This run uses the IHP SG13G2 PDK with a modified .lib file. The gates' delay, capacitance and power values were changed, so the results differ from those of the original IHP SG13G2. The other PDK files (.lef, .gds, wire RC) are unchanged.

`src/rtl/img_pattern_gen.sv`:
```
// Image-sensor pattern generator: drives a synthetic pixel bus (img_d/img_fv/img_lv)
// with selectable test patterns, configurable geometry/blanking and frame-count control.
module img_pattern_gen #(
  parameter int unsigned ImgWidth   = 256,
  parameter int unsigned ImgHeight  = 256,
  parameter int unsigned PixelWidth = 12,
  parameter int unsigned FrontPorch = 6,
  parameter int unsigned LineBlank  = 6,
  parameter int unsigned FrameBlank = 6
) (
  input  logic                  clk,
  input  logic                  rst,
  input  logic                  start,
  input  logic                  stop,
  input  logic [1:0]            cfg_mode,
  input  logic [PixelWidth-1:0] cfg_const,
  input  logic [7:0]            cfg_frames,
  output logic [PixelWidth-1:0] img_d,
  output logic                  img_fv,
  output logic                  img_lv,
  output logic                  busy,
  output logic                  frame_done
);

  localparam int unsigned PixCntW  = $clog2(ImgWidth * ImgHeight) + 1;
  localparam int unsigned PhaseA   = (FrontPorch > ImgWidth) ? FrontPorch : ImgWidth;
  localparam int unsigned PhaseB   = (LineBlank > FrameBlank) ? LineBlank : FrameBlank;
  localparam int unsigned PhaseMax = (PhaseA > PhaseB) ? PhaseA : PhaseB;
  localparam int unsigned CntW     = $clog2(PhaseMax) + 2;
  localparam int unsigned RowW     = $clog2(ImgHeight) + 2;
  localparam int unsigned ExtW     = (PixCntW > PixelWidth) ? PixCntW : PixelWidth;

  typedef enum logic [2:0] {IDLE, FRONT, LINE, LBLANK, FBLANK} state_t;

  state_t                state, state_n;
  logic [CntW-1:0]       cnt, cnt_n;
  logic [RowW-1:0]       row, row_n;
  logic [PixCntW-1:0]    pix, pix_n;
  logic [7:0]            frame_cnt, frame_cnt_n;
  logic                  stop_q, stop_n;
  logic [1:0]            mode_q, mode_n;
  logic [PixelWidth-1:0] const_q, const_n;
  logic [7:0]            frames_q, frames_n;
  logic [PixelWidth-1:0] d_n;
  logic                  fv_n, lv_n, busy_n, done_n;
  logic [ExtW-1:0]       pix_ext;

  // Next-state, counters and next-cycle outputs; outputs are decoded from the
  // next state so the registered bus lines up with the state register.
  always_comb begin
    state_n     = state;
    cnt_n       = cnt;
    row_n       = row;
    pix_n       = pix;
    frame_cnt_n = frame_cnt;
    stop_n      = stop_q;
    mode_n      = mode_q;
    const_n     = const_q;
    frames_n    = frames_q;
    if (state != IDLE) stop_n = stop_q | stop;

    unique case (state)
      IDLE: begin
        if (start) begin
          state_n     = FRONT;
          cnt_n       = '0;
          row_n       = '0;
          pix_n       = '0;
          frame_cnt_n = '0;
          mode_n      = cfg_mode;
          const_n     = cfg_const;
          frames_n    = cfg_frames;
          stop_n      = stop;
        end
      end
      FRONT: begin
        if (cnt == CntW'(FrontPorch - 1)) begin
          state_n = LINE;
          cnt_n   = '0;
        end else begin
          cnt_n = cnt + CntW'(1);
        end
      end
      LINE: begin
        pix_n = pix + PixCntW'(1);
        if (cnt == CntW'(ImgWidth - 1)) begin
          state_n = LBLANK;
          cnt_n   = '0;
        end else begin
          cnt_n = cnt + CntW'(1);
        end
      end
      LBLANK: begin
        if (cnt == CntW'(LineBlank - 1)) begin
          cnt_n = '0;
          if (row == RowW'(ImgHeight - 1)) begin
            state_n     = FBLANK;
            frame_cnt_n = frame_cnt + 8'd1;
          end else begin
            state_n = LINE;
            row_n   = row + RowW'(1);
          end
        end else begin
          cnt_n = cnt + CntW'(1);
        end
      end
      FBLANK: begin
        if (cnt == CntW'(FrameBlank - 1)) begin
          cnt_n = '0;
          if (stop_q || stop || (frames_q != 8'd0 && frame_cnt == frames_q)) begin
            state_n = IDLE;
            stop_n  = 1'b0;
          end else begin
            state_n = FRONT;
            row_n   = '0;
            pix_n   = '0;
            mode_n  = cfg_mode;
            const_n = cfg_const;
          end
        end else begin
          cnt_n = cnt + CntW'(1);
        end
      end
      default: state_n = IDLE;
    endcase

    fv_n    = (state_n == FRONT) || (state_n == LINE) || (state_n == LBLANK);
    lv_n    = (state_n == LINE);
    busy_n  = (state_n != IDLE);
    done_n  = (state_n == FBLANK) && (state != FBLANK);
    pix_ext = ExtW'(pix_n);
    d_n     = '0;
    if (lv_n) begin
      unique case (mode_n)
        2'd0: d_n = PixelWidth'(~pix_ext);
        2'd1: d_n = PixelWidth'(pix_ext);
        2'd2: d_n = (row_n[1:0] == 2'd0 && cnt_n[1:0] == 2'd0) ? '1 : '0;
        2'd3: d_n = const_q;
      endcase
    end
  end

  always_ff @(posedge clk) begin
    if (rst) begin
      state      <= IDLE;
      cnt        <= '0;
      row        <= '0;
      pix        <= '0;
      frame_cnt  <= '0;
      stop_q     <= 1'b0;
      mode_q     <= '0;
      const_q    <= '0;
      frames_q   <= '0;
      img_d      <= '0;
      img_fv     <= 1'b0;
      img_lv     <= 1'b0;
      busy       <= 1'b0;
      frame_done <= 1'b0;
    end else begin
      state      <= state_n;
      cnt        <= cnt_n;
      row        <= row_n;
      pix        <= pix_n;
      frame_cnt  <= frame_cnt_n;
      stop_q     <= stop_n;
      mode_q     <= mode_n;
      const_q    <= const_n;
      frames_q   <= frames_n;
      img_d      <= d_n;
      img_fv     <= fv_n;
      img_lv     <= lv_n;
      busy       <= busy_n;
      frame_done <= done_n;
    end
  end

endmodule

```
`config.mk`:
```
export PLATFORM = ihp-sg13g2
export DESIGN_NAME = img_pattern_gen
export DESIGN_NICKNAME = d
export VERILOG_FILES = /design/src/rtl/img_pattern_gen.sv
export SDC_FILE = /design/constraint.sdc
export NUM_CORES = 1
export LEC_CHECK = 0
export ABC_AREA = 1
export BUFFER_PORTS_ARGS = -buffer_cell sg13g2_buf_2
export CAP_MARGIN = 5
export CORE_MARGIN = 20
export CORE_UTILIZATION = 35
export DETAILED_ROUTE_END_ITERATION = 10
export LIB_FILES = /design/modified/sg13g2_stdcell_typ_1p20V_25C.lib
export PLACE_DENSITY = 0.58
export SLEW_MARGIN = 15
export SYNTH_ARGS = -nofsm -noshare
export SYNTH_HDL_FRONTEND = slang
export SYNTH_SLANG_ARGS = --single-unit
```
`constraint.sdc`:
```
create_clock -name clk -period 1.3 [get_ports clk]
set_input_delay 0.065 -clock clk [delete_from_list [all_inputs] [get_ports clk]]
set_output_delay 0.065 -clock clk [all_outputs]
set_load 0.005 [all_outputs]
```
`ihp-sg13g2_excerpts/config.mk`:
```
# From ihp-sg13g2/config.mk (excerpt)
# The design's config.mk overrides what is set with ?=.
export DONT_USE_CELLS += \
sg13g2_lgcp_1 \
sg13g2_sighold \
sg13g2_slgcp_1 \
sg13g2_dfrbp_2
export MIN_ROUTING_LAYER    ?= Metal2
export MAX_ROUTING_LAYER    ?= Metal5
```
`ihp-sg13g2_excerpts/tech.lef`:
```
# From ihp-sg13g2/lef/sg13g2_tech.lef (excerpt)
LAYER Metal1
  TYPE ROUTING ;
  DIRECTION HORIZONTAL ;
  PITCH 0.42 ;
  WIDTH 0.16 ;
END Metal1
LAYER Metal2
  TYPE ROUTING ;
  DIRECTION VERTICAL ;
  PITCH 0.48 ;
  WIDTH 0.20 ;
END Metal2
LAYER Metal3
  TYPE ROUTING ;
  DIRECTION HORIZONTAL ;
  PITCH 0.42 ;
  WIDTH 0.20 ;
END Metal3
LAYER Metal4
  TYPE ROUTING ;
  DIRECTION VERTICAL ;
  PITCH 0.48 ;
  WIDTH 0.20 ;
END Metal4
LAYER Metal5
  TYPE ROUTING ;
  DIRECTION HORIZONTAL ;
  PITCH 0.42 ;
  WIDTH 0.20 ;
END Metal5
# From ihp-sg13g2/lef/sg13g2_stdcell.lef (excerpt)
SITE CoreSite
  CLASS CORE ;
  SIZE 0.48 BY 3.78 ;
END CoreSite
```
`ihp-sg13g2_excerpts/setRC.tcl`:
```
# From ihp-sg13g2/setRC.tcl (excerpt)
# kohm/um and pF/um, for estimates until the routed wires are extracted.
set_layer_rc -layer Metal2 -resistance 2.53519E-03 -capacitance 1.69121E-04
set_layer_rc -layer Metal3 -resistance 1.54329E-03 -capacitance 1.82832E-04
set_layer_rc -layer Metal4 -resistance 6.31424E-04 -capacitance 1.66454E-04
set_layer_rc -layer Metal5 -resistance 6.84051E-04 -capacitance 8.57431E-05
set_wire_rc -signal -resistance 2.07259E-03 -capacitance 1.73072E-04
set_wire_rc -clock -resistance 2.48603E-03 -capacitance 1.44812E-04
```
`ihp-sg13g2_excerpts/modified/cells.lib`:
```
/* Modified .lib (not the original IHP SG13G2 values) */
/* Excerpt of the modified library that the flow read. It holds, for a selection of cell families,
   the type with the most total area after synthesis. It also covers part of the worst setup path
   after synthesis. Delay tables are given for some arcs of that path, cut to the rows and columns
   near its slews and loads. Where several tables fit an arc's edges, the slowest sets its delay;
   tables that set no delay on this path are left out. Further tables are examples, with their first
   few index points only. Everything else is left out. */
/* /design/modified/sg13g2_stdcell_typ_1p20V_25C.lib (modified) */
library (sg13g2_stdcell_typ_1p20V_25C) {
  delay_model : table_lookup;
  capacitive_load_unit (1,pf);
  leakage_power_unit : "1pW";
  time_unit : "1ns";
  voltage_unit : "1V";
  input_threshold_pct_fall : 50;
  input_threshold_pct_rise : 50;
  nom_voltage : 1.2;
  output_threshold_pct_fall : 50;
  output_threshold_pct_rise : 50;
  slew_lower_threshold_pct_fall : 20;
  slew_lower_threshold_pct_rise : 20;
  slew_upper_threshold_pct_fall : 80;
  slew_upper_threshold_pct_rise : 80;
  power_lut_template (POWER_7x7ds1) {
    variable_1 : input_transition_time;
    variable_2 : total_output_net_capacitance;
  }
  lu_table_template (TIMING_DELAY_7x7ds1) {
    variable_1 : input_net_transition;
    variable_2 : total_output_net_capacitance;
  }
  power_lut_template (passive_POWER_7x1ds1) {
    variable_1 : input_transition_time;
  }
  cell (sg13g2_a21oi_1) {
    area : 9.072;
    cell_leakage_power : 137.372;
    pin (Y) {
      direction : "output";
      function : "!((A1*A2)+B1)";
      internal_power () {
        related_pin : "B1";
        rise_power (POWER_7x7ds1) {
          index_1 ("0.0186, 0.0966, 0.174");
          index_2 ("0.001, 0.0234");
          values ( \
            "0.00112444, 0.00134879", \
            "0.00109463, 0.00122401", \
            "0.00117185, 0.00118562" \
          );
        }
      }
    }
    pin (A1) {
      direction : "input";
      capacitance : 0.00373726;
    }
    pin (A2) {
      direction : "input";
      capacitance : 0.00378137;
    }
    pin (B1) {
      direction : "input";
      capacitance : 0.00356908;
    }
  }
  cell (sg13g2_a21oi_2) {
    area : 14.5152;
    pin (Y) {
      direction : "output";
      function : "!((A1*A2)+B1)";
      timing () {
        related_pin : "B1";
        timing_sense : negative_unate;
        timing_type : combinational;
        when : "(A1 * !A2)";
        cell_rise (TIMING_DELAY_7x7ds1) {
          index_1 ("0.0186, 0.0966, 0.174");
          index_2 ("0.001, 0.0468");
          values ( \
            "0.0213056, 0.0939149", \
            "0.0350088, 0.11259", \
            "0.0430195, 0.130558" \
          );
        }
      }
    }
    pin (A1) {
      direction : "input";
      capacitance : 0.00720817;
    }
    pin (A2) {
      direction : "input";
      capacitance : 0.00753955;
    }
    pin (B1) {
      direction : "input";
      capacitance : 0.00699374;
    }
  }
  cell (sg13g2_and3_1) {
    area : 12.7008;
    cell_leakage_power : 265.458;
    pin (X) {
      direction : "output";
      function : "(A*B*C)";
      timing () {
        related_pin : "A";
        timing_sense : positive_unate;
        timing_type : combinational;
        cell_rise (TIMING_DELAY_7x7ds1) {
          index_1 ("0.0186, 0.0966");
          index_2 ("0.001, 0.0234, 0.039");
          values ( \
            "0.0854054, 0.157233, 0.198997", \
            "0.115615, 0.187927, 0.229966" \
          );
        }
      }
    }
    pin (A) {
      direction : "input";
      capacitance : 0.00253572;
    }
    pin (B) {
      direction : "input";
      capacitance : 0.00251441;
    }
    pin (C) {
      direction : "input";
      capacitance : 0.00252248;
    }
  }
  cell (sg13g2_buf_1) {
    area : 7.2576;
    cell_leakage_power : 201.88;
    pin (X) {
      direction : "output";
      function : "A";
    }
    pin (A) {
      direction : "input";
      capacitance : 0.00294241;
    }
  }
  cell (sg13g2_buf_8) {
    area : 23.5872;
    pin (X) {
      direction : "output";
      function : "A";
      timing () {
        related_pin : "A";
        timing_sense : positive_unate;
        timing_type : combinational;
        cell_rise (TIMING_DELAY_7x7ds1) {
          index_1 ("0.0186, 0.0966");
          index_2 ("0.001, 0.1872");
          values ( \
            "0.0357571, 0.082375", \
            "0.0599542, 0.107325" \
          );
        }
      }
    }
    pin (A) {
      direction : "input";
      capacitance : 0.0111355;
    }
  }
  cell (sg13g2_dfrbpq_1) {
    area : 48.9888;
    cell_leakage_power : 934.244;
    pin (Q) {
      direction : "output";
      function : "IQ";
      timing () {
        related_pin : "CLK";
        timing_sense : non_unate;
        timing_type : rising_edge;
        cell_rise (TIMING_DELAY_7x7ds1) {
          index_1 ("0.0186, 0.0966");
          index_2 ("0.0234, 0.039");
          values ( \
            "0.166167, 0.198654", \
            "0.194776, 0.227351" \
          );
        }
      }
    }
    pin (CLK) {
      direction : "input";
      capacitance : 0.00293586;
      internal_power () {
        rise_power (passive_POWER_7x1ds1) {
          index_1 ("0.0186, 0.0966, 0.174");
          values ( \
            "0.00762229, 0.00735574, 0.00737396" \
          );
        }
      }
    }
    pin (D) {
      direction : "input";
      capacitance : 0.0015048;
    }
    pin (RESET_B) {
      direction : "input";
      capacitance : 0.00539186;
    }
    ff (IQ,IQN) {
      clear : "RESET_B'";
      clocked_on : "CLK";
      next_state : "D";
    }
  }
  cell (sg13g2_inv_1) {
    area : 5.4432;
    cell_leakage_power : 103.325;
    pin (Y) {
      direction : "output";
      function : "!(A)";
    }
    pin (A) {
      direction : "input";
      capacitance : 0.00335492;
    }
  }
  cell (sg13g2_inv_4) {
    area : 10.8864;
    pin (Y) {
      direction : "output";
      function : "!(A)";
      timing () {
        related_pin : "A";
        timing_sense : negative_unate;
        timing_type : combinational;
        cell_rise (TIMING_DELAY_7x7ds1) {
          index_1 ("0.0186, 0.0966");
          index_2 ("0.001, 0.0936");
          values ( \
            "0.0091905, 0.0464253", \
            "0.0170863, 0.0697532" \
          );
        }
      }
    }
    pin (A) {
      direction : "input";
      capacitance : 0.0131287;
    }
  }
  cell (sg13g2_nand2_1) {
    area : 7.2576;
    cell_leakage_power : 104.807;
    pin (Y) {
      direction : "output";
      function : "!(A*B)";
      internal_power () {
        related_pin : "B";
        rise_power (POWER_7x7ds1) {
          index_1 ("0.0186, 0.0966, 0.174");
          index_2 ("0.001, 0.0234, 0.039");
          values ( \
            "0.00153452, 0.00165058, 0.00163117", \
            "0.00141451, 0.0015435, 0.00154758", \
            "0.00150603, 0.00149498, 0.00152418" \
          );
        }
      }
    }
    pin (A) {
      direction : "input";
      capacitance : 0.0034054;
    }
    pin (B) {
      direction : "input";
      capacitance : 0.00351418;
    }
  }
  cell (sg13g2_nand2_2) {
    area : 10.8864;
    pin (Y) {
      direction : "output";
      function : "!(A*B)";
      timing () {
        related_pin : "A";
        timing_sense : negative_unate;
        timing_type : combinational;
        cell_fall (TIMING_DELAY_7x7ds1) {
          index_1 ("0.0186, 0.0966");
          index_2 ("0.001, 0.0468");
          values ( \
            "0.0222072, 0.10279", \
            "0.0389314, 0.135908" \
          );
        }
      }
    }
    pin (A) {
      direction : "input";
      capacitance : 0.00659811;
    }
    pin (B) {
      direction : "input";
      capacitance : 0.00674149;
    }
  }
  cell (sg13g2_nor2_1) {
    area : 7.2576;
    cell_leakage_power : 150.092;
    pin (Y) {
      direction : "output";
      function : "!(A+B)";
    }
    pin (A) {
      direction : "input";
      capacitance : 0.00319271;
    }
    pin (B) {
      direction : "input";
      capacitance : 0.00306501;
    }
  }
  cell (sg13g2_nor2_2) {
    area : 10.8864;
    pin (Y) {
      direction : "output";
      function : "!(A+B)";
      timing () {
        related_pin : "A";
        timing_sense : negative_unate;
        timing_type : combinational;
        cell_rise (TIMING_DELAY_7x7ds1) {
          index_1 ("0.0186, 0.0966");
          index_2 ("0.001, 0.0234, 0.039");
          values ( \
            "0.0315157, 0.0849624, 0.121248", \
            "0.0501825, 0.109518, 0.146441" \
          );
        }
      }
    }
    pin (A) {
      direction : "input";
      capacitance : 0.00609349;
    }
    pin (B) {
      direction : "input";
      capacitance : 0.00588454;
    }
  }
  cell (sg13g2_o21ai_1) {
    area : 9.072;
    cell_leakage_power : 145.636;
    pin (Y) {
      direction : "output";
      function : "!((A1+A2)*B1)";
      timing () {
        related_pin : "A1";
        timing_sense : negative_unate;
        timing_type : combinational;
        cell_rise (TIMING_DELAY_7x7ds1) {
          index_1 ("0.0186, 0.0966, 0.174");
          index_2 ("0.001, 0.0234, 0.039");
          values ( \
            "0.0641678, 0.214682, 0.317745", \
            "0.0915344, 0.245791, 0.349125", \
            "0.109329, 0.272414, 0.376127" \
          );
        }
      }
    }
    pin (A1) {
      direction : "input";
      capacitance : 0.00313554;
    }
    pin (A2) {
      direction : "input";
      capacitance : 0.00310676;
    }
    pin (B1) {
      direction : "input";
      capacitance : 0.00298496;
    }
  }
  cell (sg13g2_or2_1) {
    area : 9.072;
    cell_leakage_power : 166.598;
    pin (X) {
      direction : "output";
      function : "(A+B)";
      timing () {
        related_pin : "A";
        timing_sense : positive_unate;
        timing_type : combinational;
        cell_rise (TIMING_DELAY_7x7ds1) {
          index_1 ("0.0186, 0.0966, 0.174");
          index_2 ("0.001, 0.0234");
          values ( \
            "0.038893, 0.0844153", \
            "0.064536, 0.110419", \
            "0.0810729, 0.127556" \
          );
        }
      }
    }
    pin (A) {
      direction : "input";
      capacitance : 0.00259219;
    }
    pin (B) {
      direction : "input";
      capacitance : 0.00241198;
    }
  }
  cell (sg13g2_tiehi) {
    area : 7.2576;
    cell_leakage_power : 60.9694;
    pin (L_HI) {
      direction : "output";
      function : "1";
    }
  }
  cell (sg13g2_xnor2_1) {
    area : 14.5152;
    cell_leakage_power : 375.9;
    pin (Y) {
      direction : "output";
      function : "!(A^B)";
      timing () {
        related_pin : "A";
        timing_sense : non_unate;
        timing_type : combinational;
        cell_rise (TIMING_DELAY_7x7ds1) {
          index_1 ("0.0186, 0.0966, 0.174");
          index_2 ("0.001, 0.0234");
          values ( \
            "0.056028, 0.192007", \
            "0.0843959, 0.22514", \
            "0.102019, 0.253758" \
          );
        }
      }
    }
    pin (A) {
      direction : "input";
      capacitance : 0.00652128;
    }
    pin (B) {
      direction : "input";
      capacitance : 0.00590244;
    }
  }
}
```
# results with the modified .lib
## Use of the excerpt's cells after synthesis

Cells by type:

| cell type | number | area (µm²) |
|---|---|---|
| dfrbpq_1 | 82 | 4017.1 |
| a21oi_1 | 99 | 898.1 |
| nand2_1 | 86 | 624.2 |
| nor2_1 | 77 | 558.8 |
| inv_1 | 97 | 528.0 |
| o21ai_1 | 15 | 136.1 |
| nand2_2 | 9 | 98.0 |
| a21oi_2 | 5 | 72.6 |
| buf_1 | 10 | 72.6 |
| nor2_2 | 5 | 54.4 |
| xnor2_1 | 2 | 29.0 |
| and3_1 | 2 | 25.4 |
| buf_8 | 1 | 23.6 |
| inv_4 | 2 | 21.8 |
| or2_1 | 1 | 9.1 |
| tiehi | 1 | 7.3 |
| types not in the excerpt (16) | 88 | 897.6 |
| total | 582 | 8073.6 |

## Slew, load and delay along the worst setup path after synthesis

Ideal clock, no wire load.

| launch | value |
|---|---|
| path type | reg-to-reg |
| launch clock arrival | 0.0000 ns |

Arc by arc:

| cell type | arc | transitions | input transition (ns) | load capacitance (pF) | arc delay (ns) | output arrival (ns) |
|---|---|---|---|---|---|---|
| dfrbpq_1 | CLK -> Q | rise -> rise | 0.0000 | 0.0239 | 0.1604 | 0.1604 |
| nand2_2 | B -> Y | rise -> fall | 0.0789 | 0.0061 | 0.0514 | 0.2118 |
| nor3_2 | A -> Y | fall -> rise | 0.0294 | 0.0070 | 0.0802 | 0.2920 |
| nand2_2 | B -> Y | rise -> fall | 0.0650 | 0.0226 | 0.0788 | 0.3708 |
| inv_4 | A -> Y | fall -> rise | 0.0704 | 0.0385 | 0.0337 | 0.4044 |
| nand2_2 | A -> Y | rise -> fall | 0.0298 | 0.0068 | 0.0352 | 0.4396 |
| a21oi_2 | B1 -> Y | fall -> rise | 0.0312 | 0.0094 | 0.0371 | 0.4766 |
| nor2_2 | B -> Y | rise -> fall | 0.0353 | 0.0087 | 0.0279 | 0.5046 |
| nor2_2 | B -> Y | fall -> rise | 0.0210 | 0.0208 | 0.0738 | 0.5784 |
| buf_8 | A -> X | rise -> rise | 0.0819 | 0.0464 | 0.0669 | 0.6453 |
| a21oi_2 | A2 -> Y | rise -> fall | 0.0248 | 0.0348 | 0.0610 | 0.7064 |
| nor2_2 | A -> Y | fall -> rise | 0.0618 | 0.0263 | 0.1053 | 0.8117 |
| inv_2 | A -> Y | rise -> fall | 0.1010 | 0.0237 | 0.0422 | 0.8538 |
| nor2b_1 | A -> Y | fall -> rise | 0.0306 | 0.0037 | 0.0438 | 0.8977 |
| a21oi_1 | B1 -> Y | rise -> fall | 0.0410 | 0.0037 | 0.0189 | 0.9166 |
| a21oi_1 | A2 -> Y | fall -> rise | 0.0252 | 0.0015 | 0.0319 | 0.9485 |

| at the end point | value |
|---|---|
| arrival | 0.9485 ns |
| required time | 1.2118 ns |
| path slack | 0.2633 ns |

# results with the modified .lib
==> results.sh <==
export IMPL_max_slew_margin_pct=92.54
export IMPL_n_tap_cell=0
export IMPL_synthTopCellsByCount="a21oi_1 (99), inv_1 (97), nand2_1 (86)"
export IMPL_fp_dieH_um=191.9
export IMPL_skew_ns=0.005722
export IMPL_viasPerCell=5.264
export IMPL_path_clk_slew_ns=0.02
export IMPL_rows=39
export IMPL_grt_use_metal3_pct=8.704
export IMPL_timing_final_crit_share_pct=91.26
export IMPL_grt_pass1_vias=4014
export IMPL_nets=776
export IMPL_crit_arrival_ns=1.29
export IMPL_dieWidth_um=191.9
export IMPL_final_min_clock_period_ns=1.186
export IMPL_wl_per_cell_um=20.05
export IMPL_synth_seq_cells=82
export IMPL_dr_pass1_iters=6
export IMPL_tightest_slew_ns=0.1870
export IMPL_dieArea_um2=36820
export IMPL_status="finished with violations"
export IMPL_drt_total_wl_um=15280
export IMPL_multi_input_area_um2=3320
export IMPL_core_um2=22360
export IMPL_busiest_layer="Metal2"
export IMPL_cts_tree="done"
export IMPL_tns_ns=0
export IMPL_synth_cell_area_um2=8074
export IMPL_grt_util_metal4_pct=0
export IMPL_grt_max_degree=17
export IMPL_cp_max_fo=8
export IMPL_hold_viol=0
export IMPL_start_util_pct=36.11
export IMPL_clkLatencyLatePin_ns=0.21
export IMPL_cts_max_level=4
export IMPL_dp_cells=715
export IMPL_clkSinkCount=82
export IMPL_p_per_area_nw_per_um2=535.9
export IMPL_ioPinCount=42
export IMPL_grt_pass1_wl_um=24410
export IMPL_area_growth_pct=26.45
export IMPL_clk_path_buf_depth=2
export IMPL_drt_iter0_markers=216
export IMPL_synth_seq_area_share_pct=49.76
export IMPL_required_ns=1.41
export IMPL_post_layout_nonfiller_instances=762
export IMPL_critPathCaptureType="flop"
export IMPL_synth_top_area_share_pct=49.76
export IMPL_drive_above_1_share_pct=13.39
export IMPL_synth_cells=582
export IMPL_synth_area_top_cells="dfrbpq_1 (50%), a21oi_1 (11%), nand2_1 (7.7%)"
export IMPL_cts_made_buffers=17
export IMPL_cellLeakagePower_uw=0.9252
export IMPL_violations="fanout limit"
export IMPL_fill_cells=1392
export IMPL_drv_cap=0
export IMPL_hold_path_class="primary input to flop"
export IMPL_antenna_cells=0
export IMPL_antenna_left=0
export IMPL_grtUsagemetal2_pct=15.59
export IMPL_via_count=4011
export IMPL_gp_congestion=0.4852
export IMPL_rsz0062_at_grt="false"
export IMPL_fin_hold_ws_ns=0.01550
export IMPL_dp_hpwl_um=11840
export IMPL_root_buffer="buf_8"
export IMPL_drc_errors=0
export IMPL_worst_ir_drop_vdd_mv=26.90
export IMPL_seq_area_um2=4017
export IMPL_track_usage_pct=5.874
export IMPL_avgSynthCellArea_um2=13.87
export IMPL_drv_fanout=1
export IMPL_antenna_found_initial=0
export IMPL_synth_cell_type_count=32
export IMPL_synth_top_area_cell="dfrbpq_1"
export IMPL_max_freq_ghz=0.8429
export IMPL_critPathKind="flop to flop"
export IMPL_port_buffers=41
export IMPL_setup_viol=0
export IMPL_yosys_warnings=1
export IMPL_start_kind="flop"
export IMPL_slew_viol_final=0
export IMPL_gr_total_overflow=0
export IMPL_yosysMostFrequentCell="a21oi_1"
export IMPL_synthFlopType="dfrbpq_1"
==> final timing paths <==
| check | start | to | slack (ns) | cells past startpoint |
|---|---|---|---|---|
| hold / removal | cfg_frames[2] | frames_q[2]$_SDFFE_PP0P_ | 0.02 | 3 |
| hold reg to reg | row[4]$_SDFFE_PP0P_ | row[4]$_SDFFE_PP0P_ | 0.21 | 2 |
| setup reg to reg | cnt[0]$_SDFF_PP0_ | row[7]$_SDFFE_PP0P_ | 0.11 | 12 |
| setup / recovery | cnt[0]$_SDFF_PP0_ | row[7]$_SDFFE_PP0P_ | 0.11 | 12 |
==> sequential cells by signal, summed over array words and instances (netlist names) <==
name,cells
const_q,12
img_d,12
pix,12
cnt,10
row,10
frame_cnt,8
frames_q,8
state,3
mode_q,2
busy,1
frame_done,1
img_fv,1
img_lv,1
stop_q,1
==> area by class of cell <==
cell class / instances / share of cell area [%]
Tie cell: 82 / 5.829
Timing Repair Buffer: 82 / 8.015
Inverter: 107 / 5.953
Clock buffer: 31 / 8.335
Sequential cell: 82 / 39.35
Multi-Input combinational cell: 378 / 32.52
==> critical path, cell delays in order (launching register included) <==
cell and delay [ns]:
dfrbpq_1 0.18, nand2_2 0.06, nor3_2 0.08, nand2_2 0.07, inv_4 0.02, buf_1 0.12, nor2_1 0.07, nor2_1 0.10
nand2_1 0.12, inv_2 0.05, and3_1 0.12, nor2_1 0.03, nor3_1 0.06
==> stage by stage <==
| stage | util [%] | setup WS (ns) | total power [µW] | area (µm²) |
|---|---|---|---|---|
| 3_3_place_gp | 40.69 | 0.1062 | 3006 | 9099 |
| 2_1_floorplan | - | 0.2633 | 2860 | 8662 |
| 5_1_grt | 45.66 | 0.004847 | 5713 | 10210 |
| 3_5_place_dp | 40.69 | 0.08981 | 3016 | 9099 |
| 6_report | 45.66 | 0.1137 | 5471 | 10210 |
| 4_1_cts | 45.59 | 0.08575 | 5516 | 10200 |
==> cells by family (layout without fill, tap and decap cells) <==
kind of cell,count (synthesis),after routing,share of synthesized area (%)
xor gates and xnor gates,2,2,0.3596
buffers and inverters,121,220,9.124
and+or+nand+nor,242,242,24.92
AOI/OAI and AO/OA,134,134,15.75
DFF,82,82,49.76
other,1,82,0.08989
==> placed cells by master, fill, tap and decap left out, drive strengths merged <==
master / count
a21oi: 104
nor2b: 17
nor4: 3
buf: 98
a22oi: 14
tiehi: 82
or2: 1
nor2: 82
nand3: 8
and3: 2
nor3: 25
a21o: 1
nand2: 95
nand3b: 2
nand4: 3
inv: 107
dfrbpq: 82
dlygate4sd3: 15
and2: 2
nand2b: 2
o21ai: 15
xnor2: 2
==> layer usage <==
layer	vias up	wire, µm
Metal1	2192	-
Metal4	0	409
Metal2	1747	8686
Metal5	-	0
Metal3	72	6179
==> power by group <==
part	switching, µW	internal [µW]
clock	975	1460
combinational	399	148
sequential	41.1	2440
total	1410	4060
==> timing repair <==
item	CTS	global route
endpoints found under the setup margin	0	15
hold buffers	15	0
setup buffers	0	1
hold endpoints to repair	17	0
gates resized for setup	0	2
(Power assumes the default switching activity.)
